`src/rtl/bank_pkg.sv`:
```
// Shared bank word geometry used by the write-side packer and the read-side byte selector.
package bank_pkg;
  localparam int unsigned LANES     = 4;
  localparam int unsigned LANE_W    = 8;
  localparam int unsigned WORD_W    = LANES * LANE_W;
  localparam int unsigned LANE_BITS = $clog2(LANES);

  typedef logic [LANE_BITS-1:0] lane_t;
  typedef logic [LANES-1:0]     be_t;
  typedef logic [LANE_W-1:0]    byte_t;
  typedef logic [WORD_W-1:0]    word_t;

  localparam byte_t PAD = 8'h00;

  // Lanes without an enable carry PAD instead of stale assembly data.
  function automatic word_t pad_word(input word_t w, input be_t be);
    pad_word = '0;
    for (int unsigned i = 0; i < LANES; i++) begin
      pad_word[i*LANE_W +: LANE_W] = be[i] ? w[i*LANE_W +: LANE_W] : PAD;
    end
  endfunction
endpackage

```
`src/rtl/bank_byte_packer_if.sv`:
```
// Byte-stream input and bank-word output handshakes of the byte packer.
interface bank_byte_packer_if;
  import bank_pkg::*;

  byte_t byte_in;
  logic  byte_valid;
  logic  byte_ready;
  logic  flush;
  word_t word_out;
  be_t   word_be;
  logic  word_valid;
  logic  word_ready;
  logic  busy;

  modport master (
    output byte_in, byte_valid, flush, word_ready,
    input  byte_ready, word_out, word_be, word_valid, busy
  );

  modport slave (
    input  byte_in, byte_valid, flush, word_ready,
    output byte_ready, word_out, word_be, word_valid, busy
  );
endinterface

```
`src/rtl/bank_word_slot.sv`:
```
// One-entry valid/ready output register holding a closed bank word until the sink takes it.
module bank_word_slot
  import bank_pkg::*;
(
  input  logic  clk,
  input  logic  rst_n,
  input  logic  load,
  input  word_t load_word,
  input  be_t   load_be,
  input  logic  out_ready,
  output word_t out_word,
  output be_t   out_be,
  output logic  out_valid,
  output logic  can_load
);
  assign can_load = ~out_valid | out_ready;

  always_ff @(posedge clk or negedge rst_n) begin
    if (!rst_n) begin
      out_word  <= '0;
      out_be    <= '0;
      out_valid <= 1'b0;
    end else if (load) begin
      out_word  <= load_word;
      out_be    <= load_be;
      out_valid <= 1'b1;
    end else if (out_ready) begin
      out_valid <= 1'b0;
    end
  end
endmodule

```
`src/rtl/bank_byte_packer.sv`:
```
// Packs a byte stream little-endian into bank words with per-lane byte enables; flush closes partials.
module bank_byte_packer
  import bank_pkg::*;
(
  input logic               clk,
  input logic               rst_n,
  bank_byte_packer_if.slave bus
);
  word_t asm_word, nxt_word, slot_word;
  be_t   asm_be, nxt_be, slot_be;
  lane_t lane;
  logic  asm_full, accept, close, load, slot_can_load, slot_valid;

  // While asm_full no byte is accepted, so nxt_* equals the held word and serves both load paths.
  always_comb begin
    accept   = bus.byte_valid & ~asm_full;
    nxt_word = asm_word;
    nxt_be   = asm_be;
    for (int unsigned i = 0; i < LANES; i++) begin
      if (accept && lane == lane_t'(i)) begin
        nxt_word[i*LANE_W +: LANE_W] = bus.byte_in;
        nxt_be[i]                    = 1'b1;
      end
    end
    close = ~asm_full & ((accept & (lane == lane_t'(LANES-1))) |
                         (bus.flush & (nxt_be != '0)));
    load  = slot_can_load & (asm_full | close);
  end

  always_ff @(posedge clk or negedge rst_n) begin
    if (!rst_n) begin
      asm_word <= '0;
      asm_be   <= '0;
      lane     <= '0;
      asm_full <= 1'b0;
    end else if (asm_full) begin
      if (slot_can_load) begin
        asm_full <= 1'b0;
        asm_be   <= '0;
      end
    end else if (close) begin
      lane     <= '0;
      asm_word <= nxt_word;
      if (slot_can_load) begin
        asm_be <= '0;
      end else begin
        asm_be   <= nxt_be;
        asm_full <= 1'b1;
      end
    end else if (accept) begin
      asm_word <= nxt_word;
      asm_be   <= nxt_be;
      lane     <= lane + lane_t'(1);
    end
  end

  bank_word_slot u_slot (
    .clk       (clk),
    .rst_n     (rst_n),
    .load      (load),
    .load_word (pad_word(nxt_word, nxt_be)),
    .load_be   (nxt_be),
    .out_ready (bus.word_ready),
    .out_word  (slot_word),
    .out_be    (slot_be),
    .out_valid (slot_valid),
    .can_load  (slot_can_load)
  );

  assign bus.word_out   = slot_word;
  assign bus.word_be    = slot_be;
  assign bus.word_valid = slot_valid;
  assign bus.byte_ready = ~asm_full;
  assign bus.busy       = (asm_be != '0) | asm_full | slot_valid;
endmodule

```
`src/flat_wrapper.sv`:
```
// flat-port wrapper written by rule: the top's interface ports become plain ports
module bank_byte_packer_flat import bank_pkg::*;
  (clk, rst_n, bus_byte_in, bus_byte_valid, bus_flush, bus_word_ready, bus_byte_ready, bus_word_out, bus_word_be, bus_word_valid, bus_busy);
  bank_byte_packer_if bus_i ();
  input logic clk;
  input logic rst_n;
  input wire logic [$bits(bus_i.byte_in)-1:0] bus_byte_in;
  input wire logic [$bits(bus_i.byte_valid)-1:0] bus_byte_valid;
  input wire logic [$bits(bus_i.flush)-1:0] bus_flush;
  input wire logic [$bits(bus_i.word_ready)-1:0] bus_word_ready;
  output wire logic [$bits(bus_i.byte_ready)-1:0] bus_byte_ready;
  output wire logic [$bits(bus_i.word_out)-1:0] bus_word_out;
  output wire logic [$bits(bus_i.word_be)-1:0] bus_word_be;
  output wire logic [$bits(bus_i.word_valid)-1:0] bus_word_valid;
  output wire logic [$bits(bus_i.busy)-1:0] bus_busy;
  assign bus_i.byte_in = bus_byte_in;
  assign bus_i.byte_valid = bus_byte_valid;
  assign bus_i.flush = bus_flush;
  assign bus_i.word_ready = bus_word_ready;
  assign bus_byte_ready = bus_i.byte_ready;
  assign bus_word_out = bus_i.word_out;
  assign bus_word_be = bus_i.word_be;
  assign bus_word_valid = bus_i.word_valid;
  assign bus_busy = bus_i.busy;
  bank_byte_packer u_core (.clk(clk), .rst_n(rst_n), .bus(bus_i));
endmodule
```
`config.mk`:
```
export PLATFORM = asap7
export DESIGN_NAME = bank_byte_packer_flat
export DESIGN_NICKNAME = d
export VERILOG_FILES = /design/src/rtl/bank_pkg.sv /design/src/rtl/bank_byte_packer_if.sv /design/src/rtl/bank_word_slot.sv /design/src/rtl/bank_byte_packer.sv /design/src/flat_wrapper.sv
export SDC_FILE = /design/constraint.sdc
export NUM_CORES = 1
export LEC_CHECK = 0
export BUFFER_PORTS_ARGS = -buffer_cell BUFx3_ASAP7_75t_R
export CAP_MARGIN = 20
export CORE_AREA = 1 1 12 12.2
export CORNER = BC
export DETAILED_ROUTE_END_ITERATION = 10
export DIE_AREA = 0 0 13 13.2
export PLACE_DENSITY_LB_ADDON = 0.05
export SETUP_SLACK_MARGIN = 10.0
export SLEW_MARGIN = 10
export SYNTH_ARGS = -nofsm -noshare
export SYNTH_HDL_FRONTEND = slang
export SYNTH_SLANG_ARGS = --single-unit
```
`constraint.sdc`:
```
# times in ps, capacitances in fF
create_clock -name clk -period 390 [get_ports clk]
set_clock_uncertainty 20 [all_clocks]
set_input_delay 58.5 -clock clk [delete_from_list [all_inputs] [get_ports clk]]
set_output_delay 58.5 -clock clk [all_outputs]
set_load 1 [all_outputs]
```
# == Word-level counts from Yosys, hierarchy flattened ==
# Cells that the tools add are included.
# word_totals
ff_bits,76
input_bits,13
output_inout_bits,39
# op_classes
n_addsub,1
eq_ne,4
n_mux,26
bitwise_logic,12
reduce_logical,12
# op_table
operator,count
$mux 32,2
$mux 8,8
$mux 4,5
$mux 1,9
$reduce_bool 4->1,2
$and 1x1->1,5
$or 1x1->1,5
$eq 2x2->1 const B,2
$logic_and 1x1->1,4
$mux 2,2
$reduce_and 2->1,2
$reduce_bool 2->1,2
$reduce_bool 3->1,1
$add 2x1->2 const B,1
$eq 2x1->1 const B,1
$logic_not 2->1,1
$ne 2x2->1 const B,1
$not 1->1,2

# == Depth between registers and ports, before layout ==
# Gate-level depths: netlist (run 1).
# logic_depth
ltp_word,11
mapped_depth,8

# == Hierarchy ==
# A second synthesis (run 1) with hierarchy kept.
# hier_totals
hier_cells,368
area_unflattened_um2,54.894
# by_module_without_submodules
module,instances,cells_per_inst,area_each_um2
bank_byte_packer,1,211,30.808
bank_word_slot,1,157,24.086

# == Worst setup path after synthesis (run 1) ==
# OpenSTA, ideal clock, no wires.
# synth_timing
kind,register -> register
start,register u_core.lane[0]
end,register u_core.u_slot.out_word[26]
arrival_time_ps,178.4
setup_slack_ps,176.9
path_stages_with_launch,8
synth_period_minus_slack_ps,213.1
path_cell_list,DFFASRHQNx1 -> OR2x2 -> AO21x1 -> AO32x1 -> BUFx6f -> BUFx4f -> NAND2x1 -> OA21x2
# synth_between
elab_chain_cells,9
word_cells_on_any_way,21
classes_between,eq/ne (3); mux (6); bitwise (6); reduce/logical (6)
# synth_lines
item,line,source
"start, declared",bank_byte_packer.sv:11,lane_t lane;
"start signal, assigned",bank_byte_packer.sv:53,lane <= lane + lane_t'(1);
$eq 2x1->1 (tied with other cells),bank_byte_packer.sv:20,if (accept && lane == lane_t'(i)) begin
$logic_and 1x1->1,bank_byte_packer.sv:20,
$mux 1,bank_byte_packer.sv:20,
$reduce_bool 4->1,bank_byte_packer.sv:26,(bus.flush & (nxt_be != '0)));
$and 1x1->1,bank_byte_packer.sv:26,
$or 1x1->1,bank_byte_packer.sv:25,close = ~asm_full & ((accept & (lane == lane_t'(LANES-1))) |
$and 1x1->1,bank_byte_packer.sv:25,
$or 1x1->1,bank_byte_packer.sv:27,load = slot_can_load & (asm_full | close);
$and 1x1->1,bank_byte_packer.sv:27,
"end signal, assigned",bank_word_slot.sv:24,out_word <= load_word;
"end, declared",bank_word_slot.sv:11,"output word_t out_word,"
# Parallel ways exist; a longest one is shown, timed or not.
# A chain may end at the register's enable or synchronous reset.

# == Final worst setup path (run 1) ==
# layout_timing
start,register u_core.asm_full
end,register u_core.u_slot.out_word[27]
# layout_between
elab_chain_cells,10
word_cells_on_any_way,19
classes_between,mux (6); bitwise (8); reduce/logical (5)
# layout_lines
item,line,source
"start, declared",bank_byte_packer.sv:12,"logic asm_full, accept, close, load, slot_can_load, slot_valid;"
"start signal, assigned",bank_byte_packer.sv:35,asm_full <= 1'b0;
"start signal, assigned",bank_byte_packer.sv:38,asm_full <= 1'b0;
"start signal, assigned",bank_byte_packer.sv:48,asm_full <= 1'b1;
$not 1->1 (no line),-,
$and 1x1->1,bank_byte_packer.sv:16,accept = bus.byte_valid & ~asm_full;
$logic_and 1x1->1,bank_byte_packer.sv:20,
$mux 1,bank_byte_packer.sv:20,
$reduce_bool 4->1,bank_byte_packer.sv:26,
$and 1x1->1,bank_byte_packer.sv:26,
$or 1x1->1,bank_byte_packer.sv:25,
$and 1x1->1,bank_byte_packer.sv:25,
$or 1x1->1,bank_byte_packer.sv:27,
$and 1x1->1,bank_byte_packer.sv:27,
# Parallel ways exist; a longest one is shown, timed or not.

==> results of run 1 <==
critical path: cells and delay by family (launching register included):
kind | cells | cell delay, ps
DFF | 1 | 67
and+or+nand+nor | 3 | 103
AOI/OAI and AO/OA | 2 | 58
per-layer routing:
layer | routed length, um | vias to the layer above
M7 | 0 | -
M6 | 0 | 0
M5 | 27 | 0
M4 | 65 | 39
M3 | 437 | 134
M2 | 398 | 1909
M1 | - | 1242
worst paths after layout:
path,endpoint,cells past startpoint,start,slack [ps]
worst max-delay path,u_core.u_slot.out_word[27],5,u_core.asm_full,131
worst min-delay path,u_core.u_slot.out_be[1],2,rst_n,7
worst max register to register,u_core.u_slot.out_word[27],5,u_core.asm_full,131
worst min register to register,u_core.u_slot.out_word[0],1,u_core.u_slot.out_word[0],20
max in group asynchronous,u_core.u_slot.out_word[31],3,rst_n,278
min in group clk,u_core.asm_word[27],2,bus_byte_in[3],10
power breakdown:
part / internal, mW / switching [mW] / total (mW)
clock: 0.121 / 0.0972 / 0.218
sequential: 0.517 / 0.0985 / 0.616
combinational: 0.428 / 0.346 / 0.774
total: 1.07 / 0.542 / 1.61
area by class of cell:
cell class / instances / area (sq um)
clock buffers: 15 / 1.92
fillers: 649 / 58.5
inverters: 45 / 1.97
multi-input cells: 190 / 19.1
flip-flops and latches: 76 / 28.8
well taps: 82 / 2.39
tie cells: 76 / 3.32
repair buffers: 57 / 5.32
logic make-up (layout without fill, tap and decap cells):
logic type / count (synthesis) / in the layout
XOR/XNOR: 1 / 1
flip-flops: 76 / 76
other: 1 / 76
AND/OR/NAND/NOR: 85 / 85
buffers and inverters: 67 / 117
AO/OA/AOI/OAI: 104 / 104
per-stage QoR:
stage          instance area, sq um  setup WS (ps)  hold WS (ps)  util (%)  total power [mW]
6_report                       62.9            131          7.48      51.8              1.61
4_1_cts                        62.9            134          9.18      51.8              1.62
5_1_grt                        62.9            122          8.09      51.8              1.67
3_3_place_gp                   60.6            140          19.3      49.9              1.40
2_1_floorplan                  56.4            177          18.1         -              1.29
3_5_place_dp                   60.9            138          19.6      50.2              1.40
state kept, by name, indices dropped and copies added (netlist names):
name	cells
u_core.lane	2
u_core.u_slot.out_word	32
u_core.asm_be	4
u_core.asm_full	1
u_core.asm_word	32
u_core.u_slot.out_valid	1
u_core.u_slot.out_be	4
cells in the final DEF, fill, tap and decap left out:
cell type	instances
AND2x2_ASAP7_75t_R	1
AND2x4_ASAP7_75t_R	4
AND3x1_ASAP7_75t_R	1
AND4x1_ASAP7_75t_R	2
AO21x1_ASAP7_75t_R	7
AO21x2_ASAP7_75t_R	2
AO32x2_ASAP7_75t_R	1
AOI21x1_ASAP7_75t_R	16
BUFx12_ASAP7_75t_R	1
BUFx16f_ASAP7_75t_R	1
BUFx2_ASAP7_75t_R	2
BUFx3_ASAP7_75t_R	53
BUFx4_ASAP7_75t_R	9
BUFx6f_ASAP7_75t_R	2
BUFx8_ASAP7_75t_R	4
DFFASRHQNx1_ASAP7_75t_R	76
INVx1_ASAP7_75t_R	45
NAND2x1_ASAP7_75t_R	56
NAND2x2_ASAP7_75t_R	1
NAND3x1_ASAP7_75t_R	1
NOR2x1_ASAP7_75t_R	11
OA211x2_ASAP7_75t_R	25
OA21x2_ASAP7_75t_R	53
OR2x2_ASAP7_75t_R	5
OR3x1_ASAP7_75t_R	3
TIEHIx1_ASAP7_75t_R	76
XNOR2x2_ASAP7_75t_R	1
what timing repair did:
| action | in CTS | in global routing |
|---|---|---|
| hold buffers | 1 | 0 |
| resized for setup | 0 | 0 |
| endpoints found under the hold margin | 4 | 0 |
==> results.cfg, run 1 <==
[logic_synthesis]
netlist_top_cells_area = DFFASRHQNx1_ASAP7_75t_R 54%, OA21x2_ASAP7_75t_R 10%, NAND2x1_ASAP7_75t_R 9.2%, OA211x2_ASAP7_75t_R 5.5%, INVx1_ASAP7_75t_R 3.7%
syn_avg_cell_area_sq_um = 0.159
yosys.area_share.xor_xnor_pct = 0.302
yosys_warnings = 1
synth_compound_area_share_pct = 21.0
fraction_of_synthesis_flops_using_an_asynchronous_set_or_reset_pin_pct = 100
netlist_top_cells_count = 76 x DFFASRHQNx1_ASAP7_75t_R, 56 x NAND2x1_ASAP7_75t_R, 53 x OA21x2_ASAP7_75t_R
largest_family_of_logic_cells_by_synthesized_area = compound AO/OA/AOI/OAI gates
post-synth-top-count-cell = DFFASRHQNx1_ASAP7_75t_R
synth_top_area_cell = DFFASRHQNx1_ASAP7_75t_R
post_synth_num_cell_types = 25
ys.flop_type = DFFASRHQNx1_ASAP7_75t_R
synth_simple_gate_area_share_pct = 14.7
synth_largest_type_area_fraction_pct = 54.3
netlist_instances = 334
yosys.area_share.adder_pct = 0
flop_and_latch_count_out_of_synthesis = 76
synth_area_sq_um = 53.1
ys_seq_area_share_pct = 54.3

[detailed_routing]
detailroute.via_count = 3324
wirelength_um = 929
wl_per_cell_um = 1.72
drc = 0
post_route_ant_nets = 0
routed_via_density = 6.14
drtIter0Drc = 67
drt_first_pass_iters = 3

[floorplanning]
core-area_sq_um = 121
die_width_um = 13
core.rowCount = 41
die-area_sq_um = 172
design.portCount = 52
floorplan.initialDensity_pct = 43.7
fp.dieH_um = 13.2

[timing]
post-route-period-util_pct = 66.5
maxSlewHeadroom_pct = 65.3
clock.fmax_mhz = 3850
timing.final.max_slew_violations = 0
final_critical_path_time_including_i_o_delays_and_setup_ps = 259
hold_fails_final_rpt = 0
unrepaired_setup_endpoints_after_global_routing = no
worstMarginPinSlew_ps = 111
setup_tns_ps = 0
setup_violations = 0

[grt]
grt_util_m2_pct = 16.5
global_route.usage.m4_pct = 2.33
grt_overflow_total = 0
number_of_global_route_vias_before_repair = 3052
grt_max_degree = 46
grt.m3_usage_pct = 12.8
grt.total_usage_pct = 6.87
grt_pass1_wl_mm = 1.50
globalRoute.busiestLayer = M2

[power]
irDropWorstVdd_uv = 9670
cellLeakagePower_nw = 29.0
power-per-cell-area_nw_per_um2 = 25600

[run_status]
status = finished, final reports clean

[placement]
placed_cells = 525
hpwl_after_dpl_um = 600
io_buffer_count = 51
routabilityCongestion = 0.527

[finish]
num_antenna_cells = 0
finalNonFillerCells = 541
finish.net_count = 468
drive_gt1_share_pct = 35.9
flow.area_growth_from_synthesis_pct = 18.4

[critical_path]
worstPathArrival_ps = 283
slowest_stage = DFFASRHQNx1_ASAP7_75t_R
critPathRequiredTime_ps = 413
slowest_delay_ps = 67
worstPathMaxFanout = 25
cp_cell_sequence = NAND2x2 -> OR2x2 -> NAND2x1 -> OA211x2 -> OA21x2
setup.worst_path.class = reg2reg
critical_path.endpoint_type = flip-flop
crit_path_start_kind = flip-flop

[clocking]
clk_path_buf_depth = 2
insertion_delay_ps = 46
numClockSinks = 76
tritoncts.num_buffers = 9
cts_tree = done
cts-htree-levels = 3
clkTransAtPathRegs_ps = 17
ctsRootBufferMaster = BUFx4_ASAP7_75t_R
postCtsSetupRepairBufs = 0

[worst_hold_path]
min_path_type = in2async

[flow_run]
max_cap_viol_count = 0
(Power assumes the default switching activity.)
==> inputs of run 2 (changes only) <==
==> constraint.sdc (replaced) <==
# times in ps, capacitances in fF
create_clock -name clk -period 260 [get_ports clk]
set_clock_uncertainty 20 [all_clocks]
set_input_delay 39 -clock clk [delete_from_list [all_inputs] [get_ports clk]]
set_output_delay 39 -clock clk [all_outputs]
set_load 1 [all_outputs]
==> results.cfg, run 2 (synthesis gave the netlist of run 1 again) <==
[detailed_routing]
wirelength_um = 931
post_route_ant_nets = 0
route.m3.wl_um = 435
routed_via_density = 5.98
drtIter0Drc = 53
drc = 0
drt_first_pass_iters = 3
m4_length_um = 61
m2Wirelength_um = 397
wl_per_cell_um = 1.66
detailroute.via_count = 3349

[finish]
flow.area_growth_from_synthesis_pct = 20.9
most-common-layout-cells = 76 x DFFASRHQNx1_ASAP7_75t_R, 76 x TIEHIx1_ASAP7_75t_R, 56 x NAND2x1_ASAP7_75t_R
num_antenna_cells = 0
drive_gt1_share_pct = 38.5
finish.net_count = 487
biggestRegsByFlops = u_core.asm_word: 32 flops, u_core.u_slot.out_word: 32 flops
finalNonFillerCells = 560

[timing]
post-route-period-util_pct = 91.9
final_critical_path_time_including_i_o_delays_and_setup_ps = 239
hold-worst-slack_ps = 2.50
clock.fmax_mhz = 4190
worstMarginPinSlew_ps = 86.1
timing.final.max_slew_violations = 0
setup_violations = 0
hold_fails_final_rpt = 0
unrepaired_setup_endpoints_after_global_routing = no
setup_ws_ps = 21.1
setup_tns_ps = 0
maxSlewHeadroom_pct = 73.1

[clocking]
numClockSinks = 76
cts-htree-levels = 3
clkTransAtPathRegs_ps = 18
clk_path_buf_depth = 2
cts-resized-gates = 0
insertion_delay_ps = 46
ctsRootBufferMaster = BUFx4_ASAP7_75t_R
cts_hold_repair.buffers = 15
tritoncts.num_buffers = 9
postCtsSetupRepairBufs = 0
cts_tree = done

[placement]
placed_cells = 530
hpwl_after_dpl_um = 615
pre_cts_ws_ps = 29.4
io_buffer_count = 51
routabilityCongestion = 0.544

[floorplanning]
floorplan.initialDensity_pct = 43.7
die_width_um = 13
core.rowCount = 41
design.portCount = 52
fp.dieH_um = 13.2
die-area_sq_um = 172
core-area_sq_um = 121

[grt]
grt.total_usage_pct = 6.84
grt_max_degree = 35
grt_overflow_total = 0
grt_pass1_wl_mm = 1.50
number_of_global_route_vias_before_repair = 3070

[critical_path]
slowest_delay_ps = 56
worstPathArrival_ps = 251
cp_cell_sequence = OR2x2 -> AO21x1 -> AO32x2 -> BUFx6f -> NAND2x1 -> OA21x2
worstPathBufferInverterCount = 1
timing.rr.start = u_core.lane[0]
worstPathMaxFanout = 34
critPathRequiredTime_ps = 273
setup.worst_path.class = reg2reg
timing.rr.end = u_core.u_slot.out_word[21]
timing.reg2reg.setup_slack_ps = 21
critical_path_depth = 6
cp_top_family = compound AO/OA/AOI/OAI gates
crit_path_start_kind = flip-flop
critical_path.endpoint_type = flip-flop
reg2reg_depth = 6
slowest_stage = DFFASRHQNx1_ASAP7_75t_R

[worst_hold_path]
holdPathEnd = u_core.asm_full
timing.hold.worst.start = bus_word_ready
min_path_type = in2reg
hold-path-cell-count = 4

[power]
cellLeakagePower_nw = 30.1
irDropWorstVdd_uv = 14600
power-per-cell-area_nw_per_um2 = 37600

[flow_run]
max_cap_viol_count = 0

[run_status]
status = finished, final reports clean
-- run 2: cell types whose count changed in the layout (fill, tap and decap cells not counted), sizes merged --
cell  before  now
BUF       72   88
INV       45   48
-- run 2: layer usage --
metal | GRT usage, % | share of wire [%]
M3 | 12.3 | 47
M7 | 0 | 0
M4 | 2.03 | 6.6
M6 | 0 | 0
M2 | 16.7 | 43
M5 | 3.02 | 3.8
-- run 2: worst max-delay path by stage --
stage / from / end / slack [ps]
CTS: u_core.lane[0] / u_core.u_slot.out_word[27] / 25
floorplan: u_core.lane[0] / u_core.u_slot.out_word[26] / 47
detailed placement: u_core.lane[0] / u_core.u_slot.out_word[27] / 29
global placement: u_core.lane[0] / u_core.u_slot.out_word[26] / 33
finish: u_core.lane[0] / u_core.u_slot.out_word[21] / 21
global route: u_core.lane[0] / u_core.u_slot.out_word[26] / 17
-- run 2: report_power, final --
part           switching [mW]  leakage, nW  internal [mW]
Sequential              0.142         9.01          0.775
Clock                   0.152         1.44          0.157
Combinational           0.528         19.7          0.656
-- run 2: tightest hold or removal path, delay by kind of cell --
kind,cells,cell delay (ps)
simple gates,2,22
buf+inv,2,22
-- run 2: metrics by stage --
step | instance area [sq um] | total power [mW] | utilization [%]
2_1_floorplan | 56.4 | 1.94 | -
3_3_place_gp | 61.3 | 2.11 | 50.5
3_5_place_dp | 61.3 | 2.11 | 50.5
4_1_cts | 64.2 | 2.43 | 52.9
5_1_grt | 64.2 | 2.50 | 52.9
6_report | 64.2 | 2.41 | 52.9
-- run 2: area by class of cell --
type | instances | area, sq um
Inverter | 45 | 1.97
Clock inverter | 3 | 0.219
Clock buffer | 12 | 1.56
Sequential cell | 76 | 28.8
Tie cell | 76 | 3.32
Timing Repair Buffer | 76 | 6.78
Fill cell | 699 | 57.2
Multi-Input combinational cell | 190 | 19.1
Tap cell | 82 | 2.39
==> inputs of run 3 (changes only) <==
--- a/config.mk
+++ b/config.mk
@@ -11,7 +11,8 @@
 export CORNER = BC
 export DETAILED_ROUTE_END_ITERATION = 10
 export DIE_AREA = 0 0 13 13.2
-export PLACE_DENSITY_LB_ADDON = 0.05
+export PLACE_DENSITY = 0.71
+export RECOVER_POWER = 100
 export SETUP_SLACK_MARGIN = 10.0
 export SLEW_MARGIN = 10
 export SYNTH_ARGS = -nofsm -noshare
==> results.cfg, run 3 (synthesis gave the netlist of run 1 again) <==
[run_status]
status = finished, final reports clean

[placement]
routabilityCongestion = 0.525
pre_cts_ws_ps = 28.8
detailed_place.area_sq_um = 61.3
io_buffer_count = 51
hpwl_after_dpl_um = 636
placed_cells = 530

[clocking]
postCtsSetupRepairBufs = 0
cts_hold_repair.buffers = 10
numClockSinks = 76
clkTransAtPathRegs_ps = 16
cts-resized-gates = 0
ctsRootBufferMaster = BUFx4_ASAP7_75t_R
clk_path_buf_depth = 2
cts-htree-levels = 3
tritoncts.num_buffers = 9
cts_tree = done
insertion_delay_ps = 46

[critical_path]
critPathRequiredTime_ps = 273
slowest_delay_ps = 53
cp_cell_sequence = OR2x2 -> AO21x1 -> AO32x2 -> BUFx2 -> NAND2x1 -> OA21x2
slowest_stage = DFFASRHQNx1_ASAP7_75t_R
crit_path_start_kind = flip-flop
worstPathBufferInverterCount = 1
setup.worst_path.class = reg2reg
cp_top_family = compound AO/OA/AOI/OAI gates
worstPathArrival_ps = 256
worstPathMaxFanout = 14
critical_path.endpoint_type = flip-flop

[timing]
setup_ws_ps = 17.0
maxSlewHeadroom_pct = 49.2
setup_violations = 0
worstMarginPinSlew_ps = 163
setup_tns_ps = 0
unrepaired_setup_endpoints_after_global_routing = no
post-route-period-util_pct = 93.5
timing.final.max_slew_violations = 0
final_critical_path_time_including_i_o_delays_and_setup_ps = 243
clock.fmax_mhz = 4120
hold_fails_final_rpt = 0

[grt]
global_route.usage.m4_pct = 2.05
grt_util_m2_pct = 15.3
grt.m3_usage_pct = 12.7
grt.total_usage_pct = 6.68
grt_overflow_total = 0
globalRoute.busiestLayer = M2
grt_pass1_wl_mm = 1.49
grt_max_degree = 77
number_of_global_route_vias_before_repair = 3138

[finish]
layout.area.seq_sq_um = 28.8
num_antenna_cells = 0
finish.net_count = 487
layout.filler_cells = 656
multi_input_comb_area_sq_um = 19.1
most-common-layout-cells = 76 x DFFASRHQNx1_ASAP7_75t_R, 76 x TIEHIx1_ASAP7_75t_R, 61 x BUFx2_ASAP7_75t_R
post-route-cell-area_sq_um = 63.2
flow.area_growth_from_synthesis_pct = 19.1
drive_gt1_share_pct = 38.3
biggestRegsByFlops = u_core.asm_word: 32 flops, u_core.u_slot.out_word: 32 flops
layout.core_utilization_pct = 52.1
finalNonFillerCells = 560

[floorplanning]
die-area_sq_um = 172
die_width_um = 13
fp.dieH_um = 13.2
design.portCount = 52
core-area_sq_um = 121
core.rowCount = 41
floorplan.initialDensity_pct = 43.7

[power]
cellLeakagePower_nw = 28.7
clkPwrFrac_pct = 12.2
comb_power_share_pct = 48.4
irDropWorstVdd_uv = 12500
p_switching_uw = 812
part_of_the_power_in_registers_pct = 39.4
power_switching_share_pct = 34.6
power-per-cell-area_nw_per_um2 = 37100
cellInternalPower_mw = 1.53

[detailed_routing]
wirelength_um = 913
routed_via_density = 6.00
drc = 0
drtIter0Drc = 155
detailroute.via_count = 3360
wl_per_cell_um = 1.63
post_route_ant_nets = 0
drt_first_pass_iters = 2

[worst_hold_path]
min_path_type = in2reg

[flow_run]
max_cap_viol_count = 0
-- run 3: changes by cell type in the layout (fill, tap and decap cells not counted) --
cell,previous run,this run
BUFx2_ASAP7_75t_R,15,61
NAND2x2_ASAP7_75t_R,1,0
BUFx8_ASAP7_75t_R,1,3
BUFx6f_ASAP7_75t_R,6,4
INVx3_ASAP7_75t_R,3,1
BUFx12_ASAP7_75t_R,2,0
BUFx3_ASAP7_75t_R,55,13
NAND2x1_ASAP7_75t_R,56,57
-- run 3: metrics by stage --
step | hold slack, ps | total power [mW]
after global routing | 0.810 | 2.44
final | 3.25 | 2.34
after floorplan | 2.10 | 1.94
after CTS | 0.0682 | 2.42
after global placement | 19.4 | 2.11
after detailed placement | 19.6 | 2.13
-- run 3: final timing paths --
path | from | end | slack [ps] | cells after the start
worst min register to register | u_core.u_slot.out_word[7] | u_core.u_slot.out_word[7] | 20 | 1
worst max-delay path | u_core.lane[1] | u_core.u_slot.out_word[11] | 17 | 6
min in group asynchronous | rst_n | u_core.u_slot.out_word[0] | 19 | 4
worst min-delay path | bus_word_ready | u_core.asm_full | 3 | 4
worst max register to register | u_core.lane[1] | u_core.u_slot.out_word[11] | 17 | 6
max in group asynchronous | rst_n | u_core.u_slot.out_word[17] | 148 | 4
-- run 3: worst register-to-register path: cells and delay by family, from the launching register on --
family / cells / stage delay, ps
buffers and inverters: 1 / 38
flip-flops: 1 / 53
AND/OR/NAND/NOR: 2 / 41
AO/OA/AOI/OAI: 3 / 77
-- run 3: power groups by stage --
stage | Clock (mW) | Sequential (mW) | Combinational [mW]
global route | 0.304 | 0.937 | 1.20
CTS | 0.292 | 0.926 | 1.20
detailed placement | 0 | 0.936 | 1.19
finish | 0.286 | 0.923 | 1.14
global placement | 0 | 0.933 | 1.18
floorplan | 0 | 0.916 | 1.02
-- run 3: per-layer routing --
metal / routed length, um / vias up
M7: 0 / -
M1: - / 1280
M3: 444 / 170
M6: 0 / 0
M2: 352 / 1875
M4: 80 / 35
M5: 35 / 0
-- run 3: cell type report --
class                      instances  area share (%)
tap                               82            3.78
inverter                          45            3.11
tie                               76            5.26
multi-input combinational        190            30.2
clock buffer                      14            2.51
clock inverter                     1           0.115
sequential                        76            45.6
timing repair buffer              76            9.52
